===== config.mk =====
export PLATFORM = asap7
export DESIGN_NAME = popcount_sequencer_flat
export DESIGN_NICKNAME = d
export VERILOG_FILES = /design/src/rtl/popcount_sequencer_if.sv /design/src/rtl/popcount_sequencer.sv /design/src/flat_wrapper.sv
export SDC_FILE = /design/constraint.sdc
export NUM_CORES = 1
export LEC_CHECK = 0
export CAP_MARGIN = 20
export CORE_MARGIN = 1
export CORE_UTILIZATION = 63
export CORNER = WC
export DETAILED_ROUTE_END_ITERATION = 16
export DONT_BUFFER_PORTS = 1
export GPL_TIMING_DRIVEN = 0
export PLACE_DENSITY = 0.88
export SLEW_MARGIN = 40
export SYNTH_ARGS = -nofsm -noshare
export SYNTH_HDL_FRONTEND = slang
export SYNTH_SLANG_ARGS = --single-unit

===== constraint.sdc =====
# times in ps, capacitances in fF
create_clock -name clk_in -period 1020 [get_ports clk_in]
set_input_delay 51 -clock clk_in [delete_from_list [all_inputs] [get_ports clk_in]]
set_output_delay 51 -clock clk_in [all_outputs]
set_load 0.5 [all_outputs]

===== src/rtl/popcount_sequencer_if.sv =====
// rtl/popcount_sequencer_if.sv - word-in / count-out handshake bundle for popcount_sequencer
interface popcount_sequencer_if #(
  parameter int WORD_WIDTH  = 64,
  parameter int COUNT_WIDTH = 7
);
  logic [WORD_WIDTH-1:0]  word_in;
  logic                   word_valid_in;
  logic                   word_ready_out;
  logic [COUNT_WIDTH-1:0] count_out;
  logic                   count_valid_out;
  logic                   count_ready_in;
  logic                   busy_out;

  modport slave (
    input  word_in, word_valid_in, count_ready_in,
    output word_ready_out, count_out, count_valid_out, busy_out
  );

  modport master (
    output word_in, word_valid_in, count_ready_in,
    input  word_ready_out, count_out, count_valid_out, busy_out
  );
endinterface


===== src/rtl/popcount_sequencer.sv =====
// rtl/popcount_sequencer.sv - chunk-serial popcount of a wide word through one shared count_ones
// Optional early exit on an all-zero remainder is enabled by defining POPCOUNT_EARLY_EXIT_EN.
module count_ones #(
  parameter int WIDTH     = 8,
  parameter int OUT_WIDTH = 4
) (
  input  logic [WIDTH-1:0]     bits,
  output logic [OUT_WIDTH-1:0] ones
);
  always_comb begin
    ones = '0;
    for (int i = 0; i < WIDTH; i++) begin
      ones = ones + OUT_WIDTH'(bits[i]);
    end
  end
endmodule

module popcount_sequencer #(
  parameter int WORD_WIDTH  = 64,
  parameter int CHUNK_WIDTH = 8,
  parameter int COUNT_WIDTH = 7
) (
  input  logic                clk_in,
  input  logic                rst_n_in,
  popcount_sequencer_if.slave bus
);
  localparam int N           = WORD_WIDTH / CHUNK_WIDTH;
  localparam int IDX_W       = (N > 1) ? $clog2(N) : 1;
  localparam int CHUNK_CNT_W = $clog2(CHUNK_WIDTH + 1);

  typedef enum logic [1:0] {IDLE, RUN, DONE} state_t;

  state_t                 state, state_d;
  logic [WORD_WIDTH-1:0]  shreg;
  logic [COUNT_WIDTH-1:0] acc;
  logic [COUNT_WIDTH-1:0] count_q;
  logic [IDX_W-1:0]       idx;
  logic [CHUNK_CNT_W-1:0] chunk_ones;
  logic [COUNT_WIDTH-1:0] sum;
  logic                   last;
  logic                   load;
  logic                   step;

  count_ones #(
    .WIDTH    (CHUNK_WIDTH),
    .OUT_WIDTH(CHUNK_CNT_W)
  ) u_count_ones (
    .bits(shreg[CHUNK_WIDTH-1:0]),
    .ones(chunk_ones)
  );

  assign sum = acc + COUNT_WIDTH'(chunk_ones);

`ifdef POPCOUNT_EARLY_EXIT_EN
  // Stop as soon as nothing nonzero remains above the chunk being counted.
  assign last = (idx == IDX_W'(N - 1)) || ((shreg >> CHUNK_WIDTH) == '0);
`else
  assign last = (idx == IDX_W'(N - 1));
`endif

  always_ff @(posedge clk_in or negedge rst_n_in) begin
    if (!rst_n_in) begin
      state <= IDLE;
    end else begin
      state <= state_d;
    end
  end

  always_comb begin
    state_d             = state;
    load                = 1'b0;
    step                = 1'b0;
    bus.word_ready_out  = 1'b0;
    bus.count_valid_out = 1'b0;
    bus.busy_out        = 1'b0;
    case (state)
      IDLE: begin
        bus.word_ready_out = 1'b1;
        if (bus.word_valid_in) begin
          load    = 1'b1;
          state_d = RUN;
        end
      end
      RUN: begin
        bus.busy_out = 1'b1;
        step         = 1'b1;
        if (last) begin
          state_d = DONE;
        end
      end
      DONE: begin
        bus.busy_out        = 1'b1;
        bus.count_valid_out = 1'b1;
        // Ready follows the consumer so a new word can chain straight into RUN.
        bus.word_ready_out  = bus.count_ready_in;
        if (bus.count_ready_in) begin
          if (bus.word_valid_in) begin
            load    = 1'b1;
            state_d = RUN;
          end else begin
            state_d = IDLE;
          end
        end
      end
      default: state_d = IDLE;
    endcase
  end

  always_ff @(posedge clk_in or negedge rst_n_in) begin
    if (!rst_n_in) begin
      shreg   <= '0;
      acc     <= '0;
      idx     <= '0;
      count_q <= '0;
    end else if (load) begin
      shreg <= bus.word_in;
      acc   <= '0;
      idx   <= '0;
    end else if (step) begin
      shreg <= shreg >> CHUNK_WIDTH;
      acc   <= sum;
      idx   <= idx + 1'b1;
      if (last) begin
        count_q <= sum;
      end
    end
  end

  assign bus.count_out = count_q;

endmodule


===== src/flat_wrapper.sv =====
// flat-port wrapper written by rule: the top's interface ports become plain ports
module popcount_sequencer_flat 
#(
  parameter int WORD_WIDTH  = 64,
  parameter int CHUNK_WIDTH = 8,
  parameter int COUNT_WIDTH = 7
)
  (clk_in, rst_n_in, bus_word_in, bus_word_valid_in, bus_count_ready_in, bus_word_ready_out, bus_count_out, bus_count_valid_out, bus_busy_out);
  popcount_sequencer_if #(.WORD_WIDTH(WORD_WIDTH), .COUNT_WIDTH(COUNT_WIDTH)) bus_i ();
  input  logic clk_in;
  input  logic rst_n_in;
  input wire logic [$bits(bus_i.word_in)-1:0] bus_word_in;
  input wire logic [$bits(bus_i.word_valid_in)-1:0] bus_word_valid_in;
  input wire logic [$bits(bus_i.count_ready_in)-1:0] bus_count_ready_in;
  output wire logic [$bits(bus_i.word_ready_out)-1:0] bus_word_ready_out;
  output wire logic [$bits(bus_i.count_out)-1:0] bus_count_out;
  output wire logic [$bits(bus_i.count_valid_out)-1:0] bus_count_valid_out;
  output wire logic [$bits(bus_i.busy_out)-1:0] bus_busy_out;
  assign bus_i.word_in = bus_word_in;
  assign bus_i.word_valid_in = bus_word_valid_in;
  assign bus_i.count_ready_in = bus_count_ready_in;
  assign bus_word_ready_out = bus_i.word_ready_out;
  assign bus_count_out = bus_i.count_out;
  assign bus_count_valid_out = bus_i.count_valid_out;
  assign bus_busy_out = bus_i.busy_out;
  popcount_sequencer #(.WORD_WIDTH(WORD_WIDTH), .CHUNK_WIDTH(CHUNK_WIDTH), .COUNT_WIDTH(COUNT_WIDTH)) u_core (.clk_in(clk_in), .rst_n_in(rst_n_in), .bus(bus_i));
endmodule

==> flow_metrics.py, run 1 <==
metrics = {
    "timing": {
        "min_period_ps": 984,
        "worst_pin_slew_ps": 180,
        "grt_setup_unrepaired": "false",
        "relSlewSlack": 0.438,
        "hold_viol": 0,
        "slew_violations": 0,
        "setup_viol": 0,
        "holdWs_ps": 9.07,
        "clock.fmax_mhz": 1020,
        "setup-tns-final_ps": 0,
        "fin_crit_sh": 0.965,
        "skew_ps": 14.6,
    },
    "logic_synthesis": {
        "synth_cell_type_count": 33,
        "yosysTopAreaCell": "DFFASRHQNx1",
        "syn_inst": 439,
        "syn_area_sq_um": 63.1,
        "synthDominantCellAreaShare": 0.498,
        "yosys_warnings": 1,
        "ys_seq_area_frac": 0.498,
        "syn_avg_cell_area_sq_um": 0.144,
        "synth-seq-cells": 83,
        "ys_top_cells_by_area": "DFFASRHQNx1 50%, AO21x1 10%, AO32x1 6.7%, INVx1 5.3%, BUFx2 3.7%",
    },
    "pwr": {
        "finalPower_w": 0.000562,
        "power_switching_w": 0.000233,
        "p_sw_frac": 0.414,
        "powerDensity_nw_per_um2": 6780,
        "vdd_ir_drop_max_mv": 3.88,
        "p_seq_frac": 0.258,
        "combPwrFrac": 0.663,
        "p_leak_nw": 751,
        "clock_power_share": 0.079,
        "p_int_w": 0.000329,
    },
    "final_layout": {
        "antenna_cells": 0,
        "drive_above_1_share": 0.380,
        "fillCellCount": 298,
        "nets": 770,
        "area_growth_pct": 31.4,
        "finalInstanceArea_sq_um": 83.0,
    },
    "detailed_routing": {
        "firstDrtPassIters": 4,
        "route.vias.total": 5742,
        "m2Wirelength_um": 434,
        "drtAntennaViolNets": 0,
        "post_drt_wl_per_cell_um": 2.31,
        "routed_via_density": 7.42,
        "top_layer_used": "M5",
        "route.m4.wl_um": 303,
        "routed_wl_um": 1790,
        "drt_iter0_drc": 194,
        "routed-wl-m3_um": 951,
        "drc": 0,
    },
    "critical_path": {
        "path_class": "reg2reg",
        "arrival_ps": 1065,
        "critPathLaunchType": "register",
        "end_kind": "register",
        "required_ps": 1101,
        "crit_path_max_fanout": 8,
    },
    "placed_design": {
        "place_area_sq_um": 68.8,
        "place.gp.congestion": 0.578,
        "hpwl_um": 980,
        "port_buffers": 0,
    },
    "cts": {
        "clock_path_buffers": 2,
        "cts_tree": "built",
        "cts_made_buffers": 9,
        "clk_latency_ps": 107,
        "clk_pin_slew_ps": 78,
        "cts_max_level": 3,
        "ctsRootBufferMaster": "BUFx2",
        "clock_sinks": 83,
    },
    "global_routing": {
        "gr-usage-all-layers": 0.135,
        "grt_max_degree": 84,
        "grt_pass1_wl_um": 2500,
        "grt_remaining_overflow": 0,
        "grt_pass1_vias": 5025,
    },
    "die": {
        "coreArea_sq_um": 96.6,
        "rows": 36,
        "pin_count": 78,
        "start_util": 0.654,
        "die_w_um": 12.0,
        "die_h_um": 12.0,
        "dieArea_sq_um": 144,
    },
    "job": {
        "maxCapViolations": 0,
    },
    "worst_hold_path": {
        "min_path_type": "in2reg",
    },
    "run_status": {
        "status": "finished, final reports clean",
    },
}
[cells by family (layout without fill, tap and decap cells)]
kind of cell,count (synthesis),after routing,synth area share
AOI/OAI and AO/OA,165,165,0.276
buffers and inverters,115,296,0.0982
DFF,83,83,0.498
and+or+nand+nor,59,59,0.0836
adders and majority gates,8,8,0.0224
xor gates and xnor gates,8,8,0.0203
other,1,83,0.000693
[per-layer routing]
metal	vias up	GRT usage
M6	0	0
M1	1950	-
M5	0	0.0536
M7	-	0
M3	792	0.292
M2	2910	0.271
M4	90	0.0434
[cell usage after synthesis, drive strengths merged]
| cell type | number |
|---|---|
| XNOR2 | 3 |
| OA222 | 1 |
| NOR2 | 15 |
| BUF | 36 |
| OR4 | 1 |
| OA22 | 1 |
| OR2 | 1 |
| DFFASRHQN | 83 |
| INV | 79 |
| OR5 | 3 |
| OAI21 | 8 |
| OA211 | 15 |
| TIEHI | 1 |
| AO22 | 2 |
| AND3 | 5 |
| OAI22 | 1 |
| XOR2 | 5 |
| OA21 | 9 |
| AOI22 | 1 |
| NAND2 | 7 |
| OR3 | 20 |
| MAJ | 3 |
| AND2 | 7 |
| AO32 | 36 |
| AO221 | 12 |
| AO21 | 76 |
| FA | 5 |
| AOI21 | 3 |
[layout make-up]
type | count | area (sq um) | share of cell area
plain buffers | 36 | 2.68 | 0.0323
clock buffers | 10 | 0.860 | 0.0104
clock inverters | 6 | 1.06 | 0.0128
inverters | 79 | 3.51 | 0.0424
multi-input cells | 240 | 25.4 | 0.306
flip-flops and latches | 83 | 31.5 | 0.379
well taps | 72 | 2.10 | 0.0253
tie cells | 83 | 3.63 | 0.0438
repair buffers | 165 | 12.2 | 0.147
[worst max-delay path: stages (launching register included)]
cell and delay, ps:
DFFASRHQNx1 126, FAx1 145, FAx1 71, INVx1 30
FAx1 151, FAx1 79, INVx2 49, OR5x1 96
OA211x2 64, OA211x2 64, XOR2x2 54, AO21x2 29
[cells in the final DEF (no fill, tap or decap), drive strengths merged, types with 5 or more instances in the layout]
cell type / instances
NOR2: 15
AO221: 12
AND2: 7
OA211: 15
TIEHI: 83
DFFASRHQN: 83
AND3: 5
NAND2: 7
OR3: 20
FA: 5
AO32: 36
AO21: 76
OAI21: 8
BUF: 211
OA21: 9
INV: 83
XOR2: 5
[registers in the layout, indices dropped and copies added (netlist names)]
signal                cells
u_core.idx                3
u_core.acc                7
u_core.state              2
u_core.shreg             64
u_core.bus.count_out      7
[metrics by stage]
stage                     std cells  utilization  setup WS [ps]
after floorplan                 521            -            128
after global placement          593        0.712           63.7
after detailed placement        593        0.712           37.9
after CTS                       732        0.827           25.0
after global routing            774        0.859           3.64
final                           774        0.859           35.7
[power by group through the flow]
stage	combinational (W)	clock (W)	sequential (W)
global placement	0.000303	0	0.000145
global route	0.000384	0.0000458	0.000147
detailed placement	0.000309	0	0.000146
finish	0.000373	0.0000446	0.000145
floorplan	0.000275	0	0.000144
CTS	0.000350	0.0000431	0.000144
[timing repair]
action / 4_1_cts / 5_1_grt
hold endpoints to repair: 148 / 35
setup endpoints to repair: 0 / 1
hold buffers: 123 / 41
setup buffers: 0 / 1
[worst paths after layout]
kind                                              from                             endpoint  slack, ps  cells after the start
max                        u_core.shreg[0]$_DFFE_PN0P_  u_core.bus.count_out[3]$_DFFE_PN0P_         36                     11
min                                     bus_word_in[5]          u_core.shreg[5]$_DFFE_PN0P_          9                      4
max reg2reg                u_core.shreg[0]$_DFFE_PN0P_  u_core.bus.count_out[3]$_DFFE_PN0P_         36                     11
min reg2reg                  u_core.idx[2]$_DFFE_PN0P_            u_core.idx[2]$_DFFE_PN0P_         87                      1
max in group asynchronous                     rst_n_in         u_core.shreg[50]$_DFFE_PN0P_        939                      3
min in group asynchronous                     rst_n_in         u_core.shreg[44]$_DFFE_PN0P_         12                      3
Power figures use the tool's default switching activity.
==> inputs of run 2 (changes only) <==
--- a/config.mk
+++ b/config.mk
@@ -6,13 +6,13 @@
 export NUM_CORES = 1
 export LEC_CHECK = 0
 export CAP_MARGIN = 20
-export CORE_MARGIN = 1
-export CORE_UTILIZATION = 63
+export CORE_MARGIN = 2
+export CORE_UTILIZATION = 68
 export CORNER = WC
 export DETAILED_ROUTE_END_ITERATION = 16
 export DONT_BUFFER_PORTS = 1
 export GPL_TIMING_DRIVEN = 0
-export PLACE_DENSITY = 0.88
+export PLACE_DENSITY = 0.94
 export SLEW_MARGIN = 40
 export SYNTH_ARGS = -nofsm -noshare
 export SYNTH_HDL_FRONTEND = slang
==> constraint.sdc (replaced) <==
# times in ps, capacitances in fF
create_clock -name clk_in -period 1230 [get_ports clk_in]
set_input_delay 61.5 -clock clk_in [delete_from_list [all_inputs] [get_ports clk_in]]
set_output_delay 61.5 -clock clk_in [all_outputs]
set_load 0.5 [all_outputs]
==> run 2 against run 1 <==
Effect of this change: the flow now finishes with violations (negative hold slack); register-to-register slack improved by 180 ps; global-route usage down 1.1 points; flip-flop and latch count unchanged; count of clock-buffer cells in the layout grew 1; final cell count decreased by 2.7%; final area is 2.3% lower; largest cell class unchanged; setup slack improved by 180 ps; sequential share of layout area increased by 0.90 points; die area up 29%; largest power group unchanged.
==> flow_metrics.py, run 2 (same netlist as run 1, synthesis figures left out) <==
metrics = {
    "run_status": {
        "status": "finished with violations",
        "violations": "negative hold slack",
    },
    "global_routing": {
        "grt_pass1_wl_um": 2860,
        "gr-usage-all-layers": 0.123,
        "grt_pass1_vias": 5342,
        "grt_max_degree": 60,
        "grt_remaining_overflow": 0,
    },
    "critical_path": {
        "crit_path_max_fanout": 8,
        "end_kind": "register",
        "required_ps": 1313,
        "reg2reg_from": "u_core.shreg[0]$_DFFE_PN0P_",
        "r2r_slack_ps": 220,
        "critPathLaunch": "u_core.shreg[0]$_DFFE_PN0P_",
        "path_class": "reg2reg",
        "arrival_ps": 1093,
        "crit_path_end": "u_core.bus.count_out[3]$_DFFE_PN0P_",
        "reg2reg_depth": 11,
        "r2r-end": "u_core.bus.count_out[3]$_DFFE_PN0P_",
        "crit_buf_inv": 2,
        "cp.depth": 11,
        "cpPeakStageDelay_ps": 152,
        "critical_path.cell_chain": "FAx1, FAx1, INVx1, FAx1, FAx1, INVx2, OR5x1, OA211x2, OA211x2, XOR2x2, AO21x2",
        "critPathLaunchType": "register",
        "critPathSlowestCell": "FAx1",
        "cp_top_family": "adder cells",
        "cpMostUsedCell": "FAx1",
    },
    "detailed_routing": {
        "drc": 0,
        "post_drt_wl_per_cell_um": 2.94,
        "routed_wl_um": 2220,
        "route.vias.total": 6257,
        "routed_via_density": 8.31,
        "firstDrtPassIters": 4,
        "drt_iter0_drc": 379,
        "drtAntennaViolNets": 0,
    },
    "timing": {
        "slew_violations": 0,
        "setup-tns-final_ps": 0,
        "relSlewSlack": 0.463,
        "clock.fmax_mhz": 990,
        "setup_viol": 0,
        "worst_pin_slew_ps": 172,
        "min_period_ps": 1010,
        "grt_setup_unrepaired": "false",
        "hold_viol": 2,
        "skew_ps": 14.1,
        "holdWs_ps": -1.07,
        "fin_crit_sh": 0.821,
    },
    "final_layout": {
        "finalInstanceArea_sq_um": 81.0,
        "antenna_cells": 0,
        "area_growth_pct": 28.4,
        "drive_above_1_share": 0.363,
        "largest_reg_flops": 64,
        "seq_area_sq_um": 31.5,
        "stdcell_count": 753,
        "largest_register": "u_core.shreg",
        "fillCellCount": 222,
        "post-route-util": 0.897,
        "final_common_cell": "BUFx2",
        "nets": 751,
        "layout_common_cells": "186 x BUFx2, 83 x DFFASRHQNx1, 83 x TIEHIx1",
        "multi_input_area_sq_um": 25.4,
    },
    "pwr": {
        "p_seq_frac": 0.262,
        "vdd_ir_drop_max_mv": 3.09,
        "power_switching_w": 0.000202,
        "combPwrFrac": 0.657,
        "p_int_w": 0.000265,
        "powerDensity_nw_per_um2": 5770,
        "p_sw_frac": 0.432,
        "clock_power_share": 0.081,
        "p_leak_nw": 725,
    },
    "job": {
        "maxCapViolations": 0,
    },
    "die": {
        "coreArea_sq_um": 90.3,
        "pin_count": 78,
        "die_w_um": 13.6,
        "dieArea_sq_um": 186,
        "start_util": 0.699,
        "rows": 35,
        "die_h_um": 13.6,
    },
    "placed_design": {
        "place.gp.congestion": 0.581,
        "port_buffers": 0,
        "place_area_sq_um": 68.7,
        "hpwl_um": 1080,
        "dp.cells": 591,
    },
    "worst_hold_path": {
        "min_path_type": "in2reg",
        "hold_start": "bus_word_in[55]",
    },
    "cts": {
        "cts_made_buffers": 9,
        "ctsRootBufferMaster": "BUFx2",
        "clock_path_buffers": 2,
        "clk_latency_ps": 109,
        "clk_pin_slew_ps": 75,
        "clock_sinks": 83,
        "cts_tree": "built",
        "cts_max_level": 3,
    },
}
## run 2: metrics by stage
step | hold WS, ps | total power, W | worst slack, ps
after CTS | 0.0649 | 0.000438 | 246
after floorplan | 33.3 | 0.000348 | 338
final | -1.07 | 0.000468 | 220
after detailed placement | 36.1 | 0.000378 | 258
after global placement | 37.3 | 0.000371 | 281
after global routing | -5.71 | 0.000474 | 201
## run 2: per-layer routing
layer	track usage	share of wire	routed length [um]
M2	0.231	0.21	457
M6	0.000335	0.00090	2
M3	0.273	0.48	1070
M5	0.0590	0.10	224
M7	0.00253	0.0014	3
M4	0.0361	0.21	455
## run 2: worst min-delay path by stage
| stage | endpoint | cells after the start |
|---|---|---|
| detailed placement | u_core.shreg[13]$_DFFE_PN0P_ | 0 |
| global route | u_core.shreg[55]$_DFFE_PN0P_ | 3 |
| floorplan | u_core.acc[0]$_DFFE_PN0P_ | 0 |
| finish | u_core.shreg[55]$_DFFE_PN0P_ | 3 |
| CTS | u_core.shreg[24]$_DFFE_PN0P_ | 3 |
| global placement | u_core.shreg[13]$_DFFE_PN0P_ | 0 |
## run 2: power groups by stage
stage / Clock [W] / Combinational [W] / Sequential, W
5_1_grt: 0.0000386 / 0.000312 / 0.000123
4_1_cts: 0.0000355 / 0.000283 / 0.000119
2_1_floorplan: 0 / 0.000228 / 0.000120
3_3_place_gp: 0 / 0.000251 / 0.000121
6_report: 0.0000380 / 0.000307 / 0.000123
3_5_place_dp: 0 / 0.000257 / 0.000121
## run 2: worst min-delay path: stages
cell    delay (ps)
BUFx2           23
AO32x1          32
AO21x1          29
## run 2: area by class of cell
class,instances,area share
multi-input cells,240,0.314
clock buffers,11,0.0124
well taps,70,0.0252
flip-flops and latches,83,0.388
inverters,79,0.0434
tie cells,83,0.0448
plain buffers,36,0.0331
clock inverters,5,0.00666
repair buffers,146,0.133
## run 2: repair_timing
item,in CTS,in global routing
hold endpoints to repair,148,29
setup buffers,0,0
hold buffers,117,29
==> inputs of run 3 (changes only) <==
--- a/config.mk
+++ b/config.mk
@@ -7,12 +7,12 @@
 export LEC_CHECK = 0
 export CAP_MARGIN = 20
 export CORE_MARGIN = 2
-export CORE_UTILIZATION = 68
+export CORE_UTILIZATION = 63
 export CORNER = WC
 export DETAILED_ROUTE_END_ITERATION = 16
 export DONT_BUFFER_PORTS = 1
 export GPL_TIMING_DRIVEN = 0
-export PLACE_DENSITY = 0.94
+export PLACE_DENSITY = 0.88
 export SLEW_MARGIN = 40
 export SYNTH_ARGS = -nofsm -noshare
 export SYNTH_HDL_FRONTEND = slang
==> constraint.sdc (replaced) <==
# times in ps, capacitances in fF
create_clock -name clk_in -period 1035 [get_ports clk_in]
set_input_delay 51.75 -clock clk_in [delete_from_list [all_inputs] [get_ports clk_in]]
set_output_delay 51.75 -clock clk_in [all_outputs]
set_load 0.5 [all_outputs]
==> run 3 against run 2 <==
Effect of this change: fmax rose by 3.0%; the flow now finishes without violations; largest cell class unchanged; via count fell by 7.3%; final cell count rose by 2.7%; core utilization fell by 4.6 points; critical path type unchanged; routed wire length fell by 15%; first-iteration DRC count fell by 46%; combinational power rose by 19%; global-route usage fell by 2.1 points; clock power rose by 2%; flip-flop and latch count did not move.
==> flow_metrics.py, run 3 (same netlist as run 1, synthesis figures left out) <==
metrics = {
    "final_layout": {
        "stdcell_count": 773,
        "drive_above_1_share": 0.379,
        "area_growth_pct": 30.3,
        "largest_reg_flops": 64,
        "final_common_cell": "BUFx2",
        "antenna_cells": 0,
        "nets": 769,
        "layout_common_cells": "205 x BUFx2, 83 x DFFASRHQNx1, 83 x TIEHIx1",
        "largest_register": "u_core.shreg",
    },
    "timing": {
        "grt_setup_unrepaired": "false",
        "relSlewSlack": 0.381,
        "slew_violations": 0,
        "min_period_ps": 980,
        "skew_ps": 11.6,
        "setup-tns-final_ps": 0,
        "setup_viol": 0,
        "fin_crit_sh": 0.947,
        "clock.fmax_mhz": 1020,
        "setup_ws_ps": 54.7,
        "hold_viol": 0,
        "worst_pin_slew_ps": 198,
    },
    "detailed_routing": {
        "post_drt_wl_per_cell_um": 2.43,
        "drc": 0,
        "drtAntennaViolNets": 0,
        "routed-wl-m3_um": 984,
        "firstDrtPassIters": 4,
        "m2Wirelength_um": 459,
        "routed_via_density": 7.50,
        "route.vias.total": 5798,
        "drt_iter0_drc": 203,
        "route.m4.wl_um": 314,
        "routed_wl_um": 1880,
    },
    "cts": {
        "cts_tree": "built",
        "clk_latency_ps": 106,
        "cts_made_buffers": 9,
        "ctsRootBufferMaster": "BUFx2",
        "cts_max_level": 3,
        "clock_sinks": 83,
        "clock_path_buffers": 2,
        "clk_pin_slew_ps": 69,
    },
    "critical_path": {
        "r2r-end": "u_core.bus.count_out[3]$_DFFE_PN0P_",
        "crit_path_max_fanout": 8,
        "critPathLaunch": "u_core.shreg[0]$_DFFE_PN0P_",
        "arrival_ps": 1057,
        "critPathLaunchType": "register",
        "path_class": "reg2reg",
        "required_ps": 1112,
        "reg2reg_from": "u_core.shreg[0]$_DFFE_PN0P_",
        "reg2reg_depth": 11,
        "end_kind": "register",
        "crit_path_end": "u_core.bus.count_out[3]$_DFFE_PN0P_",
        "r2r_slack_ps": 55,
    },
    "global_routing": {
        "grt_pass1_wl_um": 2580,
        "grt_remaining_overflow": 0,
        "grt_max_degree": 84,
        "gr-usage-all-layers": 0.103,
        "grt_pass1_vias": 4945,
    },
    "worst_hold_path": {
        "min_path_type": "in2async",
    },
    "die": {
        "rows": 36,
        "coreArea_sq_um": 96.6,
        "die_w_um": 14.0,
        "die_h_um": 14.0,
        "start_util": 0.654,
        "dieArea_sq_um": 196,
        "pin_count": 78,
    },
    "pwr": {
        "powerDensity_nw_per_um2": 6650,
        "p_leak_nw": 744,
        "vdd_ir_drop_max_mv": 3.79,
    },
    "placed_design": {
        "hpwl_um": 1080,
        "place.gp.congestion": 0.590,
        "dp.cells": 593,
        "pre_cts_slack_ps": 53.9,
        "port_buffers": 0,
    },
    "job": {
        "maxCapViolations": 0,
    },
    "run_status": {
        "status": "finished, final reports clean",
    },
}
-- run 3: worst max-delay path, stage by stage, from the launching register on --
cell         delay, ps
DFFASRHQNx1        126
FAx1               145
FAx1                74
INVx1               30
FAx1               146
FAx1                76
INVx2               47
OR5x1               96
OA211x2             64
OA211x2             64
XOR2x2              55
AO21x2              29
-- run 3: worst min path at each step --
stage / start / endpoint / slack, ps / depth (start not counted)
4_1_cts: bus_word_in[18] / u_core.shreg[18]$_DFFE_PN0P_ / -34 / 2
3_3_place_gp: rst_n_in / u_core.shreg[13]$_DFFE_PN0P_ / 27 / 0
6_report: rst_n_in / u_core.shreg[6]$_DFFE_PN0P_ / 8 / 3
2_1_floorplan: rst_n_in / u_core.acc[0]$_DFFE_PN0P_ / 24 / 0
5_1_grt: bus_word_in[15] / u_core.shreg[15]$_DFFE_PN0P_ / 6 / 4
3_5_place_dp: rst_n_in / u_core.shreg[13]$_DFFE_PN0P_ / 27 / 0
-- run 3: stage by stage --
stage          utilization  hold WS (ps)  total power (W)  instance area [sq um]
6_report             0.851          7.62         0.000547                   82.2
5_1_grt              0.851          5.84         0.000561                   82.2
4_1_cts              0.821         -33.5         0.000523                   79.2
3_5_place_dp         0.712          27.0         0.000449                   68.8
3_3_place_gp         0.712          27.3         0.000442                   68.8
2_1_floorplan            -          23.5         0.000413                   66.7
-- run 3: area by class of cell --
type / instances / area (sq um)
clock inverters: 5 / 0.467
fillers: 305 / 14.3
well taps: 72 / 2.10
flip-flops and latches: 83 / 31.5
clock buffers: 11 / 0.802
inverters: 79 / 3.51
multi-input cells: 240 / 25.4
repair buffers: 164 / 12.2
plain buffers: 36 / 2.68
tie cells: 83 / 3.63
-- run 3: power breakdown --
group          switching, W  internal [W]
clock network     0.0000280     0.0000107
registers         0.0000173      0.000126
logic              0.000180      0.000185
-- run 3: metal layers --
metal / vias to the layer above / part of all wire / track usage
M1: 1948 / - / -
M2: 2953 / 0.24 / 0.200
M3: 775 / 0.52 / 0.228
M4: 120 / 0.17 / 0.0316
M5: 2 / 0.064 / 0.0391
M6: 0 / 0 / 0
M7: - / 0 / 0
-- run 3: what timing repair did --
action,in CTS,in global routing
endpoints found under the hold margin,148,34
hold buffers,123,40
setup buffers,0,1
setup endpoints to repair,0,1
